The PDK used here is ASAP7 with modified .lib files: the timing, capacitance and power values were changed, while the .lef, .gds and wire RC files are unchanged. All results below are for the modified .lib, and differ from what the original PDK gives.

<file path="config.mk">
export PLATFORM = asap7
export DESIGN_NAME = ex_commit_ctrl
export DESIGN_NICKNAME = d
export VERILOG_FILES = /design/src/rtl/ex_commit_ctrl.sv
export SDC_FILE = /design/constraint.sdc
export NUM_CORES = 1
export LEC_CHECK = 0
export ABC_AREA = 1
export BUFFER_PORTS_ARGS = -buffer_cell BUFx3_ASAP7_75t_R
export CELL_PAD_IN_SITES_DETAIL_PLACEMENT = 1
export CELL_PAD_IN_SITES_GLOBAL_PLACEMENT = 1
export CORE_ASPECT_RATIO = 1.75
export CORE_UTILIZATION = 34
export CORNER = TC
export DETAILED_ROUTE_END_ITERATION = 6
export PLACE_DENSITY_LB_ADDON = 0.1
export RECOVER_POWER = 100
export SETUP_SLACK_MARGIN = 10.0
export SLEW_MARGIN = 25
export SYNTH_ARGS = -nofsm -noshare
export SYNTH_HDL_FRONTEND = slang
export SYNTH_SLANG_ARGS = --single-unit
export TC_NLDM_LIB_FILES = /design/modified/asap7sc7p5t_AO_RVT_TT_nldm_211120.lib /design/modified/asap7sc7p5t_INVBUF_RVT_TT_nldm_220122.lib /design/modified/asap7sc7p5t_OA_RVT_TT_nldm_211120.lib /design/modified/asap7sc7p5t_SIMPLE_RVT_TT_nldm_211120.lib /design/modified/asap7sc7p5t_SEQ_RVT_TT_nldm_220123.lib
</file>
<file path="constraint.sdc">
# times in ps, capacitances in fF
create_clock -name clk_i -period 342 [get_ports clk_i]
set_clock_uncertainty 10 [all_clocks]
set_input_delay 17.1 -clock clk_i [delete_from_list [all_inputs] [get_ports clk_i]]
set_output_delay 17.1 -clock clk_i [all_outputs]
set_load 0.5 [all_outputs]
</file>
<file path="src/rtl/ex_commit_ctrl.sv">
// ex_commit_ctrl: execute-stage commit controller.
//
// Holds one decoded instruction, decides whether it belongs to the current
// fetch stream, checks it for exceptions, and then either commits it (write
// strobes to regfile / load queue / store queue, optional fetch redirect) or
// takes a trap (redirect to trap_vec_i). Multi-cycle ops (MUL/DIV) and a full
// load/store queue stall the decoder while the instruction stays held.
//
// Ports:
//   clk_i, resetb_i, clk_en_i    clock, async active-low reset, global enable
//   ids_*                        decoded instruction from the decoder
//   ids_stall_o                  back-pressure to the decoder
//   alu_result_i, alu_cmp_i      ALU result / compare of the held instruction
//   trap_vec_i                   trap entry address
//   mc_start_o, mc_done_i        multi-cycle unit handshake
//   lsq_full_i                   load/store queue full
//   regd_wr_o, lq_wr_o, sq_wr_o  commit strobes
//   cncl_load_o                  cancel scoreboarded load of a dropped instruction
//   hvec_jump_o, hvec_addr_o     fetch redirect
//   trap_o, trap_cause_o, trap_pc_o  exception report
//   link_data_o                  return address (pc + instruction length)
module ex_commit_ctrl #(
  parameter int unsigned XLEN    = 32,
  parameter int unsigned C_EXT   = 0,
  parameter int unsigned SOFID_W = 2
) (
  input  logic               clk_i,
  input  logic               resetb_i,
  input  logic               clk_en_i,
  input  logic               ids_valid_i,
  output logic               ids_stall_o,
  input  logic [SOFID_W-1:0] ids_sofid_i,
  input  logic               ids_jump_i,
  input  logic               ids_cond_i,
  input  logic               ids_ferr_i,
  input  logic               ids_uerr_i,
  input  logic [1:0]         ids_zone_i,
  input  logic               ids_mc_i,
  input  logic [2:0]         ids_funct3_i,
  input  logic [XLEN-1:0]    ids_pc_i,
  input  logic               ids_ins_len_i,
  input  logic [XLEN-1:0]    alu_result_i,
  input  logic               alu_cmp_i,
  input  logic [XLEN-1:0]    trap_vec_i,
  output logic               mc_start_o,
  input  logic               mc_done_i,
  input  logic               lsq_full_i,
  output logic               regd_wr_o,
  output logic               lq_wr_o,
  output logic               sq_wr_o,
  output logic               cncl_load_o,
  output logic               hvec_jump_o,
  output logic [XLEN-1:0]    hvec_addr_o,
  output logic               trap_o,
  output logic [3:0]         trap_cause_o,
  output logic [XLEN-1:0]    trap_pc_o,
  output logic [XLEN-1:0]    link_data_o
);

  localparam logic [1:0] ZoneReg   = 2'd1;
  localparam logic [1:0] ZoneLoad  = 2'd2;
  localparam logic [1:0] ZoneStore = 2'd3;

  typedef enum logic [0:0] {StIdle, StBusy} mc_state_e;

  // Hold stage
  logic               valid_q;
  logic [SOFID_W-1:0] sofid_q;
  logic               jump_q;
  logic               cond_q;
  logic               ferr_q;
  logic               uerr_q;
  logic [1:0]         zone_q;
  logic               mc_q;
  logic [1:0]         funct3_q;  // only the size bits matter for alignment
  logic [XLEN-1:0]    pc_q;
  logic               ins_len_q;

  logic [SOFID_W-1:0] exp_q;
  mc_state_e          st_q;

  logic       en;
  logic       ex_valid;
  logic       fetch_mis;
  logic       ls_mis;
  logic       exc;
  logic [3:0] cause;
  logic       trap;
  logic       commit;
  logic       lsq_stall;
  logic       mc_go;
  logic       mc_stall;
  logic [2:0] lo;

  assign lo = alu_result_i[2:0];

  // Instructions from a stream that has since been redirected away are dead.
  assign ex_valid = valid_q & (sofid_q == exp_q) & (~cond_q | alu_cmp_i);

  always_comb begin
    fetch_mis = 1'b0;
    if (jump_q) begin
      fetch_mis = (C_EXT != 0) ? lo[0] : |lo[1:0];
    end
    case (funct3_q)
      2'b01:   ls_mis = lo[0];
      2'b10:   ls_mis = |lo[1:0];
      2'b11:   ls_mis = (XLEN == 64) ? |lo : 1'b0;
      default: ls_mis = 1'b0;
    endcase
  end

  // Exception priority: fetch error, undefined, misaligned target, misaligned access.
  always_comb begin
    exc   = 1'b1;
    cause = 4'd0;
    if (ferr_q) begin
      cause = 4'd1;
    end else if (uerr_q) begin
      cause = 4'd2;
    end else if (fetch_mis) begin
      cause = 4'd0;
    end else if (zone_q == ZoneLoad && ls_mis) begin
      cause = 4'd4;
    end else if (zone_q == ZoneStore && ls_mis) begin
      cause = 4'd6;
    end else begin
      exc = 1'b0;
    end
  end

  assign trap   = ex_valid & exc;
  assign commit = ex_valid & ~exc;

  assign lsq_stall   = commit & ((zone_q == ZoneLoad) | (zone_q == ZoneStore)) & lsq_full_i;
  assign mc_go       = (st_q == StIdle) & commit & mc_q & clk_en_i;
  // Done releases the stall in the same cycle so the result commits then.
  assign mc_stall    = mc_go | ((st_q == StBusy) & ~mc_done_i);
  assign ids_stall_o = lsq_stall | mc_stall;
  assign en          = clk_en_i & ~ids_stall_o;

  assign mc_start_o   = mc_go;
  assign regd_wr_o    = en & commit & (zone_q == ZoneReg);
  assign lq_wr_o      = en & commit & (zone_q == ZoneLoad);
  assign sq_wr_o      = en & commit & (zone_q == ZoneStore);
  assign cncl_load_o  = en & valid_q & (zone_q == ZoneLoad) & ~commit;
  assign hvec_jump_o  = en & (trap | (commit & jump_q));
  assign hvec_addr_o  = trap ? trap_vec_i : alu_result_i;
  assign trap_o       = en & trap;
  assign trap_cause_o = trap_o ? cause : 4'd0;
  assign trap_pc_o    = pc_q;
  assign link_data_o  = pc_q + (((C_EXT != 0) && ins_len_q) ? XLEN'(2) : XLEN'(4));

  always_ff @(posedge clk_i or negedge resetb_i) begin
    if (!resetb_i) begin
      valid_q   <= 1'b0;
      sofid_q   <= '0;
      jump_q    <= 1'b0;
      cond_q    <= 1'b0;
      ferr_q    <= 1'b0;
      uerr_q    <= 1'b0;
      zone_q    <= 2'd0;
      mc_q      <= 1'b0;
      funct3_q  <= 2'd0;
      pc_q      <= '0;
      ins_len_q <= 1'b0;
      exp_q     <= '0;
      st_q      <= StIdle;
    end else if (clk_en_i) begin
      case (st_q)
        StIdle:  if (mc_go) st_q <= StBusy;
        StBusy:  if (mc_done_i) st_q <= StIdle;
        default: st_q <= StIdle;
      endcase
      // hvec_jump_o already carries en, so a stall freezes the stream id too.
      if (hvec_jump_o) begin
        exp_q <= exp_q + SOFID_W'(1);
      end
      if (en) begin
        valid_q   <= ids_valid_i;
        sofid_q   <= ids_sofid_i;
        jump_q    <= ids_jump_i;
        cond_q    <= ids_cond_i;
        ferr_q    <= ids_ferr_i;
        uerr_q    <= ids_uerr_i;
        zone_q    <= ids_zone_i;
        mc_q      <= ids_mc_i;
        funct3_q  <= ids_funct3_i[1:0];
        pc_q      <= ids_pc_i;
        ins_len_q <= ids_ins_len_i;
      end
    end
  end

endmodule

</file>
<file path="asap7_excerpts/config.mk">
# From asap7/config.mk (excerpt)
# The design's config.mk overrides what is set with ?=.
export DONT_USE_CELLS          = *x1p*_ASAP7* *xp*_ASAP7*
export DONT_USE_CELLS          += SDF* ICG*
export PLACE_DENSITY ?= 0.60
export MIN_ROUTING_LAYER       ?= M2
export MIN_CLK_ROUTING_LAYER   ?= M4
export MAX_ROUTING_LAYER       ?= M7
</file>
<file path="asap7_excerpts/tech.lef">
# From asap7/lef/asap7_tech_1x_201209.lef (excerpt)
LAYER M1
  TYPE ROUTING ;
  DIRECTION VERTICAL ;
  PITCH 0.036 ;
  WIDTH 0.018 ;
END M1
LAYER M2
  TYPE ROUTING ;
  DIRECTION HORIZONTAL ;
  WIDTH 0.018 ;
  PITCH 0.045 0.036 ;
END M2
LAYER M3
  TYPE ROUTING ;
  DIRECTION VERTICAL ;
  PITCH 0.036 ;
  WIDTH 0.018 ;
END M3
LAYER M4
  TYPE ROUTING ;
  DIRECTION HORIZONTAL ;
  PITCH 0.048 ;
  WIDTH 0.024 ;
END M4
LAYER M5
  TYPE ROUTING ;
  DIRECTION VERTICAL ;
  PITCH 0.048 ;
  WIDTH 0.024 ;
END M5
LAYER M6
  TYPE ROUTING ;
  DIRECTION HORIZONTAL ;
  PITCH 0.064 ;
  WIDTH 0.032 ;
END M6
LAYER M7
  TYPE ROUTING ;
  DIRECTION VERTICAL ;
  PITCH 0.064 ;
  WIDTH 0.032 ;
  TYPE ROUTING ;
  DIRECTION VERTICAL ;
END M7
# From asap7/lef/asap7sc7p5t_28_R_1x_220121a.lef (excerpt)
SITE asap7sc7p5t
  CLASS CORE ;
  SIZE 0.054 BY 0.270 ;
END asap7sc7p5t
</file>
<file path="asap7_excerpts/setRC.tcl">
# From asap7/setRC.tcl (excerpt)
# Resistance in kohm and capacitance in fF, per um of wire. Final timing uses extracted values instead.
set_layer_rc -layer M2 -resistance 4.62311E-02 -capacitance 1.84542E-01
set_layer_rc -layer M3 -resistance 3.63251E-02 -capacitance 1.53955E-01
set_layer_rc -layer M4 -resistance 2.03083E-02 -capacitance 1.89434E-01
set_layer_rc -layer M5 -resistance 1.93005E-02 -capacitance 1.71593E-01
set_layer_rc -layer M6 -resistance 1.18619E-02 -capacitance 1.76146E-01
set_layer_rc -layer M7 -resistance 1.25311E-02 -capacitance 1.47030E-01
set_wire_rc -signal -resistance 3.23151E-02 -capacitance 1.73323E-01
set_wire_rc -clock -resistance 5.13971E-02 -capacitance 1.44549E-01
</file>
<file path="asap7_excerpts/modified/cells.lib">
/* modified .lib (not the original values) */
/* Excerpt of the modified library that the flow read. It holds, for a selection of cell families,
   the type with the most instances after synthesis (run 1). Some cells of the worst setup path
   after layout (run 1) are included. Delay tables are given for some arcs of that path, cut to the
   rows and columns near its slews and loads. Where several tables fit an arc's edges, the slowest
   sets its delay; tables that set no delay on this path are left out. The other tables are samples,
   cut to their first index points. All files have the units and conditions of the first. Other
   cells, attributes and tables are omitted. */
/* /design/modified/asap7sc7p5t_AO_RVT_TT_nldm_211120.lib (modified) */
library (asap7sc7p5t_AO_RVT_TT_nldm_211120) {
  delay_model : table_lookup;
  capacitive_load_unit (1,ff);
  leakage_power_unit : "1pW";
  time_unit : "1ps";
  voltage_unit : "1V";
  nom_voltage : 0.7;
  lu_table_template (delay_template_7x7_x1) {
    variable_1 : input_net_transition;
    variable_2 : total_output_net_capacitance;
  }
  power_lut_template (power_template_7x7_x1) {
    variable_1 : input_transition_time;
    variable_2 : total_output_net_capacitance;
  }
  cell (AO21x1_ASAP7_75t_R) {
    area : 0.08748;
    leakage_power () {
      value : 137.106;
    }
    pin (Y) {
      direction : output;
      function : "(A1 * A2) + (B)";
      timing () {
        related_pin : "A1";
        timing_sense : positive_unate;
        timing_type : combinational;
        cell_rise (delay_template_7x7_x1) {
          index_1 ("5, 10, 20");
          index_2 ("0.72, 1.44");
          values ( \
            "10.602, 12.6828", \
            "11.3064, 13.3863", \
            "12.6004, 14.6825" \
          );
        }
      }
      internal_power () {
        related_pin : "B";
        when : "(!A1 * !A2)";
        rise_power (power_template_7x7_x1) {
          index_1 ("5, 10");
          index_2 ("0.72, 1.44");
          values ( \
            "0.204165, 0.212355", \
            "0.195762, 0.203489" \
          );
        }
      }
    }
    pin (A1) {
      direction : input;
      capacitance : 0.567145;
    }
    pin (A2) {
      direction : input;
      capacitance : 0.58142;
    }
    pin (B) {
      direction : input;
      capacitance : 0.582152;
    }
  }
}
/* /design/modified/asap7sc7p5t_INVBUF_RVT_TT_nldm_220122.lib (modified) */
library (asap7sc7p5t_INVBUF_RVT_TT_nldm_211120) {
  lu_table_template (delay_template_7x7_x1) {
    variable_1 : input_net_transition;
    variable_2 : total_output_net_capacitance;
  }
  cell (BUFx2_ASAP7_75t_R) {
    area : 0.0729;
    leakage_power () {
      value : 111.869;
    }
    pin (Y) {
      direction : output;
      function : "A";
    }
    pin (A) {
      direction : input;
      capacitance : 0.582364;
    }
  }
  cell (BUFx3_ASAP7_75t_R) {
    area : 0.08748;
    pin (Y) {
      direction : output;
      function : "A";
      timing () {
        related_pin : "A";
        timing_sense : positive_unate;
        timing_type : combinational;
        cell_rise (delay_template_7x7_x1) {
          index_1 ("10, 20");
          index_2 ("1.44, 2.88");
          values ( \
            "13.6864, 15.6025", \
            "16.3194, 18.2165" \
          );
        }
      }
    }
    pin (A) {
      direction : input;
      capacitance : 0.686253;
    }
  }
  cell (INVx1_ASAP7_75t_R) {
    area : 0.04374;
    leakage_power () {
      value : 58.321;
    }
    pin (Y) {
      direction : output;
      function : "!A";
    }
    pin (A) {
      direction : input;
      capacitance : 0.551736;
    }
  }
  cell (INVx2_ASAP7_75t_R) {
    area : 0.05832;
    pin (Y) {
      direction : output;
      function : "!A";
      timing () {
        related_pin : "A";
        timing_sense : negative_unate;
        timing_type : combinational;
        cell_fall (delay_template_7x7_x1) {
          index_1 ("10, 20");
          index_2 ("1.44, 2.88");
          values ( \
            "5.18991, 6.98595", \
            "6.81251, 9.21395" \
          );
        }
      }
    }
    pin (A) {
      direction : input;
      capacitance : 1.0616;
    }
  }
}
/* /design/modified/asap7sc7p5t_OA_RVT_TT_nldm_211120.lib (modified) */
library (asap7sc7p5t_OA_RVT_TT_nldm_211120) {
  lu_table_template (delay_template_7x7_x1) {
    variable_1 : input_net_transition;
    variable_2 : total_output_net_capacitance;
  }
  cell (OAI21x1_ASAP7_75t_R) {
    area : 0.11664;
    leakage_power () {
      value : 106.465;
    }
    pin (Y) {
      direction : output;
      function : "(!A1 * !A2) + (!B)";
      timing () {
        related_pin : "A1";
        timing_sense : negative_unate;
        timing_type : combinational;
        cell_rise (delay_template_7x7_x1) {
          index_1 ("5, 10, 20");
          index_2 ("0.72, 1.44, 2.88");
          values ( \
            "8.3686, 10.6769, 15.2581", \
            "9.59737, 11.9289, 16.539", \
            "12.1461, 14.5986, 19.2248" \
          );
        }
      }
    }
    pin (A1) {
      direction : input;
      capacitance : 0.934416;
    }
    pin (A2) {
      direction : input;
      capacitance : 0.800097;
    }
    pin (B) {
      direction : input;
      capacitance : 1.05058;
    }
  }
}
/* /design/modified/asap7sc7p5t_SIMPLE_RVT_TT_nldm_211120.lib (modified) */
library (asap7sc7p5t_SIMPLE_RVT_TT_nldm_211120) {
  lu_table_template (delay_template_7x7_x1) {
    variable_1 : input_net_transition;
    variable_2 : total_output_net_capacitance;
  }
  power_lut_template (power_template_7x7_x1) {
    variable_1 : input_transition_time;
    variable_2 : total_output_net_capacitance;
  }
  cell (AND3x1_ASAP7_75t_R) {
    area : 0.08748;
    leakage_power () {
      value : 114.866;
    }
    pin (Y) {
      direction : output;
      function : "(A * B * C)";
      timing () {
        related_pin : "A";
        timing_sense : positive_unate;
        timing_type : combinational;
        cell_rise (delay_template_7x7_x1) {
          index_1 ("5, 10, 20");
          index_2 ("0.72, 1.44, 2.88");
          values ( \
            "24.3126, 28.511, 35.6912", \
            "25.7509, 30.0019, 37.0995", \
            "28.9323, 33.061, 40.2286" \
          );
        }
      }
    }
    pin (A) {
      direction : input;
      capacitance : 0.424624;
    }
    pin (B) {
      direction : input;
      capacitance : 0.398171;
    }
    pin (C) {
      direction : input;
      capacitance : 0.397649;
    }
  }
  cell (NAND2x1_ASAP7_75t_R) {
    area : 0.08748;
    leakage_power () {
      value : 84.849;
    }
    pin (Y) {
      direction : output;
      function : "(!A) + (!B)";
      timing () {
        related_pin : "A";
        timing_sense : negative_unate;
        timing_type : combinational;
        cell_rise (delay_template_7x7_x1) {
          index_1 ("5, 10, 20");
          index_2 ("0.72, 1.44, 2.88");
          values ( \
            "10.2733, 13.2079, 18.9316", \
            "11.9716, 15.0025, 20.707", \
            "15.5932, 18.567, 24.3422" \
          );
        }
      }
    }
    pin (A) {
      direction : input;
      capacitance : 0.871361;
    }
    pin (B) {
      direction : input;
      capacitance : 0.871491;
    }
  }
  cell (NOR2x1_ASAP7_75t_R) {
    area : 0.08748;
    leakage_power () {
      value : 48.4171;
    }
    pin (Y) {
      direction : output;
      function : "(!A * !B)";
      internal_power () {
        related_pin : "B";
        rise_power (power_template_7x7_x1) {
          index_1 ("5, 10");
          index_2 ("0.72, 1.44, 2.88");
          values ( \
            "0.417388, 0.425568, 0.431446", \
            "0.404156, 0.416742, 0.420234" \
          );
        }
      }
    }
    pin (A) {
      direction : input;
      capacitance : 1.02139;
    }
    pin (B) {
      direction : input;
      capacitance : 1.03752;
    }
  }
  cell (NOR2x2_ASAP7_75t_R) {
    area : 0.1458;
    pin (Y) {
      direction : output;
      function : "(!A * !B)";
      timing () {
        related_pin : "A";
        timing_sense : negative_unate;
        timing_type : combinational;
        cell_rise (delay_template_7x7_x1) {
          index_1 ("20, 40");
          index_2 ("2.88, 5.76");
          values ( \
            "13.0815, 17.6308", \
            "16.1027, 21.4845" \
          );
        }
      }
      timing () {
        related_pin : "B";
        timing_sense : negative_unate;
        timing_type : combinational;
        cell_rise (delay_template_7x7_x1) {
          index_1 ("20, 40");
          index_2 ("1.44, 2.88");
          values ( \
            "9.81828, 12.6479", \
            "12.4999, 16.1916" \
          );
        }
      }
    }
    pin (A) {
      direction : input;
      capacitance : 1.96941;
    }
    pin (B) {
      direction : input;
      capacitance : 2.09185;
    }
  }
  cell (OR3x1_ASAP7_75t_R) {
    area : 0.08748;
    leakage_power () {
      value : 63.2234;
    }
    pin (Y) {
      direction : output;
      function : "(A) + (B) + (C)";
      timing () {
        related_pin : "B";
        timing_sense : positive_unate;
        timing_type : combinational;
        cell_fall (delay_template_7x7_x1) {
          index_1 ("10, 20, 40");
          index_2 ("1.44, 2.88");
          values ( \
            "20.58, 24.3802", \
            "22.114, 25.9121", \
            "25.0094, 28.8386" \
          );
        }
      }
    }
    pin (A) {
      direction : input;
      capacitance : 0.461377;
    }
    pin (B) {
      direction : input;
      capacitance : 0.431388;
    }
    pin (C) {
      direction : input;
      capacitance : 0.431611;
    }
  }
  cell (TIEHIx1_ASAP7_75t_R) {
    area : 0.04374;
    leakage_power () {
      value : 0.561173;
    }
    pin (H) {
      direction : output;
      function : "1";
    }
  }
  cell (XOR2x1_ASAP7_75t_R) {
    area : 0.17496;
    pin (Y) {
      direction : output;
      function : "(A * !B) + (!A * B)";
      timing () {
        related_pin : "A";
        timing_sense : positive_unate;
        timing_type : combinational;
        when : "!B";
        cell_rise (delay_template_7x7_x1) {
          index_1 ("5, 10, 20");
          index_2 ("0.72, 1.44, 2.88");
          values ( \
            "14.6111, 17.291, 22.2819", \
            "16.0645, 18.6918, 23.699", \
            "18.797, 21.3981, 26.3882" \
          );
        }
      }
    }
    pin (A) {
      direction : input;
      capacitance : 1.3671;
    }
    pin (B) {
      direction : input;
      capacitance : 1.37032;
    }
  }
  cell (XOR2x2_ASAP7_75t_R) {
    area : 0.16038;
    leakage_power () {
      value : 279.975;
    }
    pin (Y) {
      direction : output;
      function : "(A * !B) + (!A * B)";
    }
    pin (A) {
      direction : input;
      capacitance : 0.828753;
    }
    pin (B) {
      direction : input;
      capacitance : 0.874828;
    }
  }
}
/* /design/modified/asap7sc7p5t_SEQ_RVT_TT_nldm_220123.lib (modified) */
library (asap7sc7p5t_SEQ_RVT_TT_nldm_220123) {
  lu_table_template (delay_template_7x7) {
    variable_1 : input_net_transition;
    variable_2 : total_output_net_capacitance;
  }
  power_lut_template (passive_power_template_7x1) {
    variable_1 : input_transition_time;
  }
  cell (DFFASRHQNx1_ASAP7_75t_R) {
    area : 0.37908;
    leakage_power () {
      value : 346.266;
    }
    pin (QN) {
      direction : output;
      function : "IQN";
      timing () {
        related_pin : "CLK";
        timing_sense : non_unate;
        timing_type : rising_edge;
        cell_fall (delay_template_7x7) {
          index_1 ("20, 40, 80");
          index_2 ("0.72, 1.44, 2.88, 5.76");
          values ( \
            "62.5499, 68.9064, 78.8138, 93.4541", \
            "68.7171, 75.0813, 84.9916, 99.6362", \
            "77.6539, 84.0391, 93.9522, 108.601" \
          );
        }
      }
    }
    pin (CLK) {
      direction : input;
      capacitance : 0.444383;
      internal_power () {
        when : "(!D * !RESETN * !SETN * !QN)";
        rise_power (passive_power_template_7x1) {
          index_1 ("5, 10, 20");
          values ( \
            "0.357799, 0.353905, 0.347366" \
          );
        }
      }
    }
    pin (D) {
      direction : input;
      capacitance : 0.539212;
    }
    pin (RESETN) {
      direction : input;
      capacitance : 0.710198;
    }
    pin (SETN) {
      direction : input;
      capacitance : 1.03627;
    }
    ff (IQN,IQNN) {
      clear : "!SETN";
      clocked_on : "CLK";
      next_state : "!D";
      preset : "!RESETN";
    }
  }
}
</file>
(results with the modified .lib)
# After elaboration in Yosys (flattened, before gate mapping)
# Index checks and enable logic that the tools add are counted.
[totals]
input_bits = 116
output_inout_bits = 108
ff_bits = 47
[op_classes]
eq_ne = 6
n_bitwise = 32
n_reduce_logical = 5
addsub = 2
mux = 17
[ops]
columns = ["operator", "count"]
rows = [
  ["adder 32 x 3 -> 32 bit, second input constant", 1],
  ["two-way mux 32 bit", 1],
  ["bitwise AND 1 bit", 21],
  ["two-way mux 3 bit", 5],
  ["two-way mux 1 bit", 8],
  ["equality test 2 bit, second input constant", 3],
  ["NOT 1 bit", 6],
  ["OR 1 bit", 5],
  ["equality test 2 x 1 -> 1 bit, second input constant", 2],
  ["two-way mux 4 bit", 1],
  ["one-hot mux 1 bit (2 select lines)", 2],
  ["AND reduction 2 bit", 2],
  ["adder 2 x 1 -> 2 bit, second input constant", 1],
  ["equality test 2 bit", 1],
  ["logical AND 1 bit", 2],
  ["OR reduction 2 bit", 1],
]

# Depth between registers and ports, before layout
# Gate-level depths: netlist (run 1).
[depth]
depth_word = 20
mapped_depth = 11
ltp_nobuf = 10

# Worst setup path before layout (run 1)
# Ideal clock, no wire load.
[synth_path]
path_type = "flip-flop to flip-flop"
startpoint = "reg exp_q[0]"
endpoint = "reg cond_q"
path_slack_ps = 80.2
n_path_buf = 3
synth_period_minus_slack_ps = 261.8
required_time_ps = 312.0
path_stages_with_launch = 11
arrival_ps = 231.8
path_cell_list = "DFFASRHQNx1 -> XOR2x2 -> OR3x1 -> BUFx6f -> INVx2 -> AO31x2 -> OR3x1 -> INVx3 -> BUFx12f -> BUFx3 -> AO21x1"
[synth_between]
elab_chain_len = 12
[synth_rtl]
columns = ["item", "line", "rtl"]
rows = [
  ["start: declaration", "79", "logic [SOFID_W-1:0] exp_q;"],
  ["start signal: assignment", "177", "exp_q <= exp_q + SOFID_W'(1);"],
  ["equality test 2 bit (*)", "98", "assign ex_valid = valid_q & (sofid_q == exp_q) & (~cond_q | alu_cmp_i);"],
  ["bitwise AND 1 bit (*) (2 in series)", "98", ""],
  ["bitwise AND 1 bit (*)", "133", "assign commit = ex_valid & ~exc;"],
  ["bitwise AND 1 bit (3 in series)", "136", "assign mc_go = (st_q == StIdle) & commit & mc_q & clk_en_i;"],
  ["OR 1 bit", "138", "assign mc_stall = mc_go | ((st_q == StBusy) & ~mc_done_i);"],
  ["OR 1 bit (*)", "139", "assign ids_stall_o = lsq_stall | mc_stall;"],
  ["NOT 1 bit (*)", "140", "assign en = clk_en_i & ~ids_stall_o;"],
  ["bitwise AND 1 bit (*)", "140", ""],
  ["AND reduction 2 bit (no line) (*)", "-", ""],
  ["end signal: assignment", "183", "cond_q <= ids_cond_i;"],
  ["end: declaration", "70", "logic cond_q;"],
]
# Every way passes the cells marked *; elsewhere a longest branch is shown, timed or not.
# A chain may end at the register's enable or synchronous reset.

# Worst setup path in the final report (run 1)
[layout_path]
startpoint = "reg pc_q[2] (netlist: trap_pc_o[2])"
endpoint = "out link_data_o[24]"
[layout_between]
elab_chain_len = 1
[layout_rtl]
columns = ["item", "line", "rtl"]
rows = [
  ["start: declaration", "76", "logic [XLEN-1:0] pc_q;"],
  ["start signal: assignment", "189", "pc_q <= ids_pc_i;"],
  ["adder 32 x 3 -> 32 bit", "152", "assign link_data_o = pc_q + (((C_EXT != 0) && ins_len_q) ? XLEN'(2) : XLEN'(4));"],
  ["end: declaration", "57", "output logic [XLEN-1:0] link_data_o"],
]
# Every way passes these cells.

# The excerpt's cells in the synthesized netlist (run 1)
[synth_cells_by_type]
columns = ["cell", "count", "total_area_um2"]
rows = [
  ["AO21x1", 79, 6.911],
  ["NOR2x1", 65, 5.686],
  ["INVx1", 52, 2.274],
  ["DFFASRHQNx1", 47, 17.817],
  ["AND3x1", 36, 3.149],
  ["OR3x1", 21, 1.837],
  ["XOR2x2", 16, 2.566],
  ["BUFx2", 16, 1.166],
  ["OAI21x1", 7, 0.816],
  ["BUFx3", 6, 0.525],
  ["NOR2x2", 5, 0.729],
  ["XOR2x1", 4, 0.700],
  ["NAND2x1", 4, 0.350],
  ["INVx2", 2, 0.117],
  ["TIEHIx1", 1, 0.044],
  ["types not in the excerpt (17)", 42, 5.161],
  ["all cells", 403, 49.849],
]

# Cell delays on the worst setup path of the routed design (run 1)
# Loads are pin plus wire capacitance. Wire resistance can move a delay away from a plain table lookup.
[layout_path_start]
path_type = "flip-flop to output port"
launch_clk_at_ps = 46.3
[layout_path_arcs]
columns = ["cell", "pins", "edges", "wire_delay_in_ps", "in_slew_ps", "fanout", "load_cap_fF", "cell_delay_ps", "t_out_ps"]
rows = [
  ["DFFASRHQNx1", "CLK->QN", "rise->fall", 0.0, 22.0, 2, 1.53, 70.1, 116.4],
  ["OR3x1", "B->Y", "fall->fall", 0.2, 31.0, 3, 2.34, 26.0, 142.6],
  ["OR3x1", "C->Y", "fall->fall", 0.3, 15.2, 5, 3.43, 26.5, 169.4],
  ["OR3x1", "C->Y", "fall->fall", 0.3, 20.4, 6, 6.04, 32.8, 202.5],
  ["NOR2x2", "B->Y", "fall->rise", 1.0, 32.1, 2, 1.89, 12.4, 216.0],
  ["INVx2", "A->Y", "rise->fall", 0.2, 14.9, 3, 2.60, 7.5, 223.7],
  ["OR3x1", "C->Y", "fall->fall", 0.4, 9.0, 3, 3.84, 26.5, 250.6],
  ["NOR2x2", "A->Y", "fall->rise", 0.5, 22.3, 3, 4.17, 15.1, 266.1],
  ["XOR2x1", "A->Y", "rise->rise", 1.1, 19.9, 1, 0.83, 19.2, 286.4],
  ["BUFx3", "A->Y", "rise->rise", 0.1, 13.9, 1, 0.63, 13.6, 300.1],
]
[layout_path_end]
arrival_ps = 300.2
required_time_ps = 314.9
path_slack_ps = 14.7

(results with the modified .lib)
==> impl_results.md, run 1 <==
- Vias per cell: 5.61
- Initial core utilization: 0.343
- Num rows: 59
- Req. time, crit path: ~310 ps
- Number of global-route vias before repair: 5,474
- Hold Fails Final Rpt: 2
- Switching share of power: 0.257
- Worst-margin pin slew: 174 ps
- Crit-path max FO: 6
- Hold slack: -1.15 ps
- Mean Syn Cell Area: 0.124 µm²
- Internal Pwr Total: 0.574 mW
- Min-Delay Path Class: in -> async
- Tot Pwr: between 0.7 and 0.8 mW
- Final worst-path cycle share: 0.957
- Post-synthesis sequential area ratio: 0.357
- Routed WL per cell: 1.89 µm
- H-tree depth: 2
- RSZ-0062 raised after global routing: yes
- Pin count of the biggest net entering global routing: 48
- Post-synth top area cell: DFFASRHQNx1
- Power density over cell area: 9270 nW/µm²
- Yosys cell types: 32
- Routed Wire Length: approximately 1.7 mm
- Synthesized area: 49.8 µm²
- Final-stage net count: 921
- Via count: approximately 5.2k
- Chip height: 18.0 µm
- M2 GRT Util: 0.184
- Startpoint types: register
- CTS Buf Count: 5
- CTS tree: built
- Clock-pin slew on the worst setup and hold paths: 22 ps
- Comb power frac: 0.529
- NetSw: 0.199 mW
- Max-Cap Viols: 0
- Total GRT Usage: 0.105
- Core area: 145 µm²
- Maximum clock path buffer count: 2
- CTS root buffer: BUFx4
- M4 GRT Util: 0.0354
- Setup TNS: 0 ps
- Final count of negative-setup-slack endpoints: 0
- Filler instances: ~1.3k
- Synth area leaders: DFFASRHQNx1 (36%), AO21x1 (14%), NOR2x1 (11%)
- Worst flop-to-flop path startpoint: exp_q[0]$_DFFE_PN0P_
- Sequential share of power: 0.307
- Status: finished, violations left
- DPL Wire Length: approximately 1.3 mm
- I/O pin total: 224
- P&R area growth vs syn: 67.1%
- Max Clk Rate: around 3000 MHz
- Post-Syn Instances: 403
- Final ANT Viol Nets: 0
- Peak VDD IR: 0.00355 V
- Multi-input gate area: 27.0 µm²
- Worst slew margin: 0.456
- Chip Width: 11.2 µm
- Worst reg2reg path depth: 10
- Syn. warnings: 1
- Clk sinks: 47
- GR peak layer: M3
- Share of post-route cells with drive strength above 1: 0.521
- Inserted Diodes: 0
- Worst endpoint data arrival time: 300 ps
- First-pass DRT Iterations: 2
- Initial drt markers: 55
- R2r setup slk: approximately 20 ps
- Synth top area share: 0.357
- Top cells by count, synth: AO21x1 (79), NOR2x1 (65), INVx1 (52)
- Violated checks: hold timing
- Global-route wire length before repair: 2.71 mm
- Final Max Tran Viols: 0
- GR Util M3: 0.250
- Minimum clock period: 327 ps
- Worst-Skew Late Latency: around 45 ps
- Leak Pwr: approximately 60 nW
- IO buf count: 220
- Predominant post-synthesis flop cell: DFFASRHQNx1
- Top-count cell post-synth: AO21x1
- Clock power frac: 0.164
- Synthesized flop and latch total: 47
- Sequential Area: 17.8 µm²
- GP Congestion: ~0.53
- Total grt overflow: 0
- Async set-reset flop share out of synthesis: 1.00
- Post-route DRC violation count: 0
- Critical Path Sink Type: primary output
- Setup CP Type: reg -> out
- Die area: 201 µm²
- R2R Path End: trap_pc_o[8]$_DFFE_PN0P_
==> cell families (layout without fill, tap and decap cells) <==
kind of cell	count (synthesis)	in the layout	share of synthesized area
and+or+nand+nor	151	151	0.279
AOI/OAI and AO/OA	101	101	0.196
buffers and inverters	81	438	0.0974
DFF	47	47	0.357
xor gates and xnor gates	21	21	0.0687
other	2	48	0.00175
==> power groups by stage <==
stage,Combinational (mW),Sequential (mW),Clock [mW]
floorplan,0.219,0.239,0
global placement,0.370,0.242,0
detailed placement,0.374,0.243,0
CTS,0.430,0.237,0.128
global route,0.425,0.239,0.133
finish,0.408,0.237,0.127
==> stage by stage <==
| stage | hold WS [ps] | area (µm²) | setup slack, ps | util | instances |
|---|---|---|---|---|---|
| finish | -1.15 | 83.3 | 14.7 | 0.573 | 924 |
| global route | 1.06 | 83.3 | 6.53 | 0.573 | 924 |
| CTS | 4.16 | 84.2 | 11.5 | 0.579 | 917 |
| detailed placement | 19.2 | 72.9 | 45.9 | 0.502 | 768 |
| global placement | 19.0 | 72.9 | 49.4 | 0.502 | 768 |
| floorplan | -16.0 | 51.9 | 80.2 | - | 449 |
==> registers in the layout, indices dropped and copies added, names as in the netlist <==
| signal | cells |
|---|---|
| cond_q | 1 |
| exp_q | 2 |
| ferr_q | 1 |
| funct3_q | 2 |
| jump_q | 1 |
| mc_q | 1 |
| sofid_q | 2 |
| st_q | 1 |
| trap_pc_o | 32 |
| uerr_q | 1 |
| valid_q | 1 |
| zone_q | 2 |
==> cell usage in the layout, fill, tap and decap left out, types with 7 or more instances in the layout <==
master       count
AND2x2           9
AND3x1          36
AO21x1          79
AOI21x1          9
BUFx2          232
BUFx3          141
DFFASRHQNx1     47
INVx1           53
NOR2x1          65
OAI21x1          7
OR3x1           21
TIEHIx1         47
XOR2x2          16
==> area by class of cell <==
cell class	instances	area share
clock buffer	7	0.0107
tap	118	0.0413
timing repair buffer	375	0.354
sequential	47	0.214
inverter	55	0.0294
multi-input combinational	273	0.324
tie	48	0.0252
clock inverter	1	0.000875
==> critical path, cell delays in order (launching register included) <==
cell	delay, ps
DFFASRHQNx1	70
OR3x1	26
OR3x1	26
OR3x1	33
NOR2x2	12
INVx2	8
OR3x1	27
NOR2x2	15
XOR2x1	19
BUFx3	14
==> worst max path at each step <==
stage,cells past startpoint,start,slack (ps),to
after global placement,9,trap_pc_o[3]$_DFFE_PN0P_,49,link_data_o[24]
after CTS,9,trap_pc_o[3]$_DFFE_PN0P_,12,link_data_o[24]
after detailed placement,9,trap_pc_o[3]$_DFFE_PN0P_,46,link_data_o[24]
after global routing,6,trap_pc_o[5]$_DFFE_PN0P_,7,link_data_o[31]
final,9,trap_pc_o[2]$_DFFE_PN0P_,15,link_data_o[24]
after floorplan,10,exp_q[0]$_DFFE_PN0P_,80,cond_q$_DFFE_PN0P_
==> what timing repair did <==
action | in CTS | in global routing
endpoints found under the setup margin | 27 | 39
resized for setup | 1 | 2
hold buffers | 138 | 0
gates cloned | 0 | 0
pin swaps | 0 | 5
setup buffers | 3 | 7
endpoints found under the hold margin | 92 | 0
==> routing by layer <==
layer,routed length [µm],share of wire
M7,0,0
M6,0,0
M5,85,0.049
M4,160,0.092
M3,964,0.55
M2,534,0.31
Power figures use the tool's default switching activity.
==> inputs of run 2 (changes only) <==
--- a/config.mk
+++ b/config.mk
@@ -5,12 +5,11 @@
 export SDC_FILE = /design/constraint.sdc
 export NUM_CORES = 1
 export LEC_CHECK = 0
-export ABC_AREA = 1
 export BUFFER_PORTS_ARGS = -buffer_cell BUFx3_ASAP7_75t_R
 export CELL_PAD_IN_SITES_DETAIL_PLACEMENT = 1
 export CELL_PAD_IN_SITES_GLOBAL_PLACEMENT = 1
 export CORE_ASPECT_RATIO = 1.75
-export CORE_UTILIZATION = 34
+export CORE_UTILIZATION = 33
 export CORNER = TC
 export DETAILED_ROUTE_END_ITERATION = 6
 export PLACE_DENSITY_LB_ADDON = 0.1
(results with the modified .lib)
==> impl_results.md, run 2 <==
- Status: finished, violations left
- Violated checks: hold timing
- R2r setup slk: around 26 ps
- Worst slew margin: 0.448
- DPL Wire Length: 1.19 mm
- Req. time, crit path: around 310 ps
- Total grt overflow: 0
- Final count of negative-setup-slack endpoints: 0
- Synth top area share: 0.375
- Finished Layout Cells: 867
- R2R Path End: trap_pc_o[17]$_DFFE_PN0P_
- Startpoint types: register
- Worst-margin pin slew: around 180 ps
- Peak VDD IR: between 0.003 and 0.004 V
- Die area: 198 µm²
- Min-Delay Path Class: in -> async
- RSZ-0062 raised after global routing: yes
- Synthesized flop and latch total: 47
- P&R area growth vs syn: 69.9%
- Global-route wire length before repair: 2.54 mm
- Final worst-path cycle share: 0.986
- Chip Width: 11.1 µm
- Worst reg2reg path depth: 7
- Final core occ: 0.572
- Hold Fails Final Rpt: 1
- Top-count cell post-synth: AND2x2
- Predominant post-synthesis flop cell: DFFASRHQNx1
- First-pass DRT Iterations: 3
- Vias per cell: 5.71
- Placed insts: 738
- Power density over cell area: between 9000 and 10,000 nW/µm²
- Via count: 4,951
- Post-route cell area: 80.8 µm²
- Worst endpoint data arrival time: 310 ps
- Initial drt markers: 81
- Tot Pwr: 0.759 mW
- CTS Buf Count: 5
- Worst Setup SP: trap_pc_o[3]$_DFFE_PN0P_
- Multi-input gate area: 27.0 µm²
- Crit-path max FO: 4
- Synthesized area: around 48 µm²
- Share of post-route cells with drive strength above 1: 0.638
- Most frequent cells in the layout: BUFx3 (179), BUFx2 (161), AND2x2 (76), AO21x1 (73), INVx1 (48)
- Max-Cap Viols: 0
- Critical Path Sink Type: primary output
- Mean Syn Cell Area: 0.126 µm²
- Sequential Area: between 15 and 20 µm²
- Maximum clock path buffer count: 2
- GP Congestion: between 0.5 and 0.6
- Most common cell after layout, fill and taps aside: BUFx3
- Routed Wire Length: around 1.7 mm
- CTS root buffer: BUFx4
- Minimum clock period: 337 ps
- Worst-Skew Late Latency: 47 ps
- Post-synth top area cell: DFFASRHQNx1
- H-tree depth: 2
- CTS tree: built
- Final Max Tran Viols: 0
- Clk sinks: 47
- Routed WL per cell: 1.95 µm
- Final-stage net count: 866
- Filler instances: 1,219
- Top cells by count, synth: AND2x2 (80), AO21x1 (74), INVx1 (48)
- Post-route DRC violation count: 0
- Chip height: about 18 µm
- Yosys cell types: 30
- Max Clk Rate: 2970 MHz
- Hold slack: -0.564 ps
- Largest register FFs: 32
- Leak Pwr: around 64 nW
- IO buf count: 220
- Synth area leaders: DFFASRHQNx1 (37%), AND2x2 (15%), AO21x1 (14%)
- Post-DP Area: 70.6 µm²
- I/O pin total: between 200 and 250
- Total GRT Usage: 0.0996
- Number of global-route vias before repair: 5,066
- Core area: roughly 140 µm²
- Async set-reset flop share out of synthesis: 1.00
- Post-Syn Instances: 377
- Num rows: 58
- Pin count of the biggest net entering global routing: between 40 and 50
- Inserted Diodes: 0
- Post-synthesis sequential area ratio: 0.375
- Initial core utilization: 0.337
- Crit path capture: link_data_o[25]
- Setup CP Type: reg -> out
- Worst flop-to-flop path startpoint: exp_q[1]$_DFFE_PN0P_
- Final ANT Viol Nets: 0
- Clock-pin slew on the worst setup and hold paths: 23 ps
- Syn. warnings: 1
run 2: cell count changes after synthesis, sizes merged, moves of 8 or more:
| cell | previous run | this run |
|---|---|---|
| AND2 | 9 | 82 |
| AND3 | 36 | 2 |
| NOR2 | 70 | 2 |
| OR3 | 21 | 13 |
| XNOR2 | 1 | 22 |
| XOR2 | 20 | 2 |
run 2: final cells by class:
cell class              instances  area share
repair buffers                340       0.339
multi-input cells             260       0.334
flip-flops and latches         47       0.220
well taps                     116      0.0418
inverters                      48      0.0260
tie cells                      48      0.0260
clock buffers                   7      0.0114
clock inverters                 1     0.00144
run 2: worst min-delay path by stage:
stage / to / from
finish: trap_pc_o[13]$_DFFE_PN0P_ / resetb_i
global route: trap_pc_o[13]$_DFFE_PN0P_ / resetb_i
CTS: trap_pc_o[13]$_DFFE_PN0P_ / resetb_i
detailed placement: trap_pc_o[13]$_DFFE_PN0P_ / resetb_i
global placement: trap_pc_o[13]$_DFFE_PN0P_ / resetb_i
floorplan: cond_q$_DFFE_PN0P_ / resetb_i
run 2: metal layers:
layer | GRT usage | wire length, µm | up-vias
M3 | 0.221 | 876 | 315
M6 | 0 | 0 | 0
M1 | - | - | 1926
M4 | 0.0364 | 167 | 108
M2 | 0.188 | 554 | 2602
M5 | 0.0363 | 93 | 0
M7 | 0 | 0 | -
run 2: power breakdown:
group          total (mW)  leakage, nW  switching [mW]  internal, mW
clock network       0.137         1.17          0.0575        0.0799
registers           0.229         9.84          0.0183         0.211
logic               0.393         53.5           0.105         0.287
run 2: critical path, stage by stage, from the launching register on:
cell and delay [ps]:
DFFASRHQNx1 78, OR4x1 32, OR5x1 34, OR4x1 26
OR4x1 32, OR4x1 23, XNOR2x2 24, BUFx3 13
run 2: cells by family after synthesis:
family,count (synthesis),synth area share
other,2,0.00184
xor gates and xnor gates,24,0.0815
buffers and inverters,71,0.0827
DFF,47,0.375
and+or+nand+nor,132,0.252
AOI/OAI and AO/OA,101,0.207
run 2: per-stage QoR:
stage                     TNS (ps)  setup slack [ps]
after floorplan                  0              54.1
after global placement           0              43.4
after detailed placement         0              40.5
after CTS                        0             0.766
after global routing         -45.5             -6.39
final                            0              4.77
run 2: timing repair:
action / CTS / global route
gates resized for setup: 0 / 7
endpoints found under the hold margin: 92 / 0
pin swaps: 12 / 19
setup buffers: 9 / 10
setup endpoints to repair: 46 / 50
gates cloned: 1 / 2
hold buffers: 100 / 0
==> inputs of run 3 (changes only) <==
--- a/config.mk
+++ b/config.mk
@@ -9,7 +9,7 @@
 export CELL_PAD_IN_SITES_DETAIL_PLACEMENT = 1
 export CELL_PAD_IN_SITES_GLOBAL_PLACEMENT = 1
 export CORE_ASPECT_RATIO = 1.75
-export CORE_UTILIZATION = 33
+export CORE_UTILIZATION = 29
 export CORNER = TC
 export DETAILED_ROUTE_END_ITERATION = 6
 export PLACE_DENSITY_LB_ADDON = 0.1
(results with the modified .lib)
==> impl_results.md, run 3 (synthesis gave the netlist of run 2 again) <==
- Post-DP Area: just over 70 µm²
- Min-Delay Path Class: in -> async
- H-tree depth: 2
- Number of global-route vias before repair: roughly 5.3k
- IO buf count: between 200 and 250
- Max-Cap Viols: 0
- Largest register FFs: 32
- Hold Fails Final Rpt: 0
- Peak VDD IR: 0.00320 V
- Clock-pin slew on the worst setup and hold paths: approximately 23 ps
- Worst endpoint data arrival time: 306 ps
- CTS Buf Count: 5
- Setup CP Type: reg -> out
- Switching share of power: 0.235
- Inserted Diodes: 0
- Comb power frac: 0.510
- Most frequent cells in the layout: BUFx3 (172), BUFx2 (165), AND2x2 (80), AO21x1 (73), INVx1 (48)
- Tot Pwr: 0.744 mW
- Routed Wire Length: 1.61 mm
- Core area: ~160 µm²
- Post-route DRC violation count: 0
- Die area: 221 µm²
- Startpoint types: register
- Most common cell after layout, fill and taps aside: BUFx3
- Multi-input gate area: 26.2 µm²
- Final-stage net count: between 800 and 900
- Initial core utilization: 0.296
- Total grt overflow: 0
- Setup TNS: 0 ps
- Post-route cell area: 79.9 µm²
- Req. time, crit path: 315 ps
- Vias per cell: 5.51
- GP Congestion: 0.523
- Chip height: 18.9 µm
- Worst-Skew Late Latency: 47 ps
- Routed WL per cell: approximately 1.9 µm
- P&R area growth vs syn: 68.0%
- Internal Pwr Total: around 0.57 mW
- Sequential Area: ~18 µm²
- Worst-margin pin slew: 167 ps
- First-pass DRT Iterations: 3
- Final worst setup slack: around 9 ps
- Minimum clock period: 333 ps
- RSZ-0062 raised after global routing: yes
- Total GRT Usage: 0.0889
- Crit-path max FO: 5
- Share of post-route cells with drive strength above 1: 0.633
- Final worst-path cycle share: 0.973
- DPL Wire Length: approximately 1.2 mm
- Hold slack: 4.81 ps
- Sequential share of power: 0.307
- Num rows: 62
- Global-route wire length before repair: roughly 2.6 mm
- Power density over cell area: roughly 9300 nW/µm²
- CTS root buffer: BUFx4
- Initial drt markers: 66
- I/O pin total: about 220
- Filler instances: about 1.3k
- Critical Path Sink Type: primary output
- Final count of negative-setup-slack endpoints: 0
- CTS tree: built
- Clock power frac: 0.183
- Worst slew margin: 0.479
- Chip Width: between 10 and 15 µm
- Final Max Tran Viols: 0
- Via count: 4,799
- NetSw: around 0.18 mW
- Status: complete, no violations
- Pin count of the biggest net entering global routing: 48
- Final ANT Viol Nets: 0
- Clk sinks: between 40 and 50
- Maximum clock path buffer count: 2
- Post-Place Setup Slack: 42.0 ps
- Leak Pwr: 63.0 nW
- Max Clk Rate: 3010 MHz
==> run 3: changes by cell type in the layout (fill, tap and decap cells not counted), sizes merged <==
cell,previous run,this run
AO31,3,2
BUF,347,344
==> run 3: worst max-delay path, cell delays in order (launching register included) <==
cell	delay (ps)
DFFASRHQNx1	73
XNOR2x1	26
AND4x1	44
AND2x4	26
AND2x4	22
AND4x1	41
OR2x2	15
BUFx3	12
==> run 3: repair_timing <==
item | CTS | global route
setup buffers | 13 | 1
endpoints found under the setup margin | 45 | 48
hold endpoints to repair | 92 | 0
gates resized for setup | 0 | 2
gates cloned | 1 | 1
hold buffers | 100 | 0
pin swaps | 12 | 14
==> run 3: layout make-up <==
class,count,area share
multi-input cells,259,0.328
tie cells,48,0.0263
repair buffers,337,0.339
clock inverters,1,0.00146
flip-flops and latches,47,0.223
well taps,124,0.0452
inverters,48,0.0263
clock buffers,7,0.0115
==> run 3: final timing paths <==
kind	from	cells after the start	slack (ps)	endpoint
max	sofid_q[0]$_DFFE_PN0P_	7	9	ids_stall_o
min	resetb_i	3	5	trap_pc_o[16]$_DFFE_PN0P_
max reg2reg	sofid_q[0]$_DFFE_PN0P_	7	26	trap_pc_o[21]$_DFFE_PN0P_
min reg2reg	trap_pc_o[31]$_DFFE_PN0P_	2	54	trap_pc_o[31]$_DFFE_PN0P_
max in group asynchronous	resetb_i	3	276	ferr_q$_DFFE_PN0P_
min in group clk_i	ids_uerr_i	4	6	uerr_q$_DFFE_PN0P_
==> run 3: through the flow <==
step,std cells,util
floorplan,423,-
global placement,747,0.441
detailed placement,747,0.441
CTS,869,0.501
global route,871,0.497
finish,871,0.497
==> run 3: metal layers <==
| layer | global-route usage | wire [µm] | vias up |
|---|---|---|---|
| M1 | - | - | 1914 |
| M2 | 0.168 | 522 | 2473 |
| M3 | 0.196 | 839 | 287 |
| M4 | 0.0281 | 144 | 125 |
| M5 | 0.0377 | 106 | 0 |
| M6 | 0 | 0 | 0 |
| M7 | 0 | 0 | - |
==> run 3: power by group through the flow <==
| stage | Sequential, mW | Combinational (mW) | Clock, mW |
|---|---|---|---|
| after floorplan | 0.232 | 0.199 | 0 |
| after global placement | 0.234 | 0.353 | 0 |
| after detailed placement | 0.235 | 0.355 | 0 |
| after CTS | 0.229 | 0.395 | 0.140 |
| after global routing | 0.230 | 0.395 | 0.143 |
| final | 0.229 | 0.379 | 0.136 |
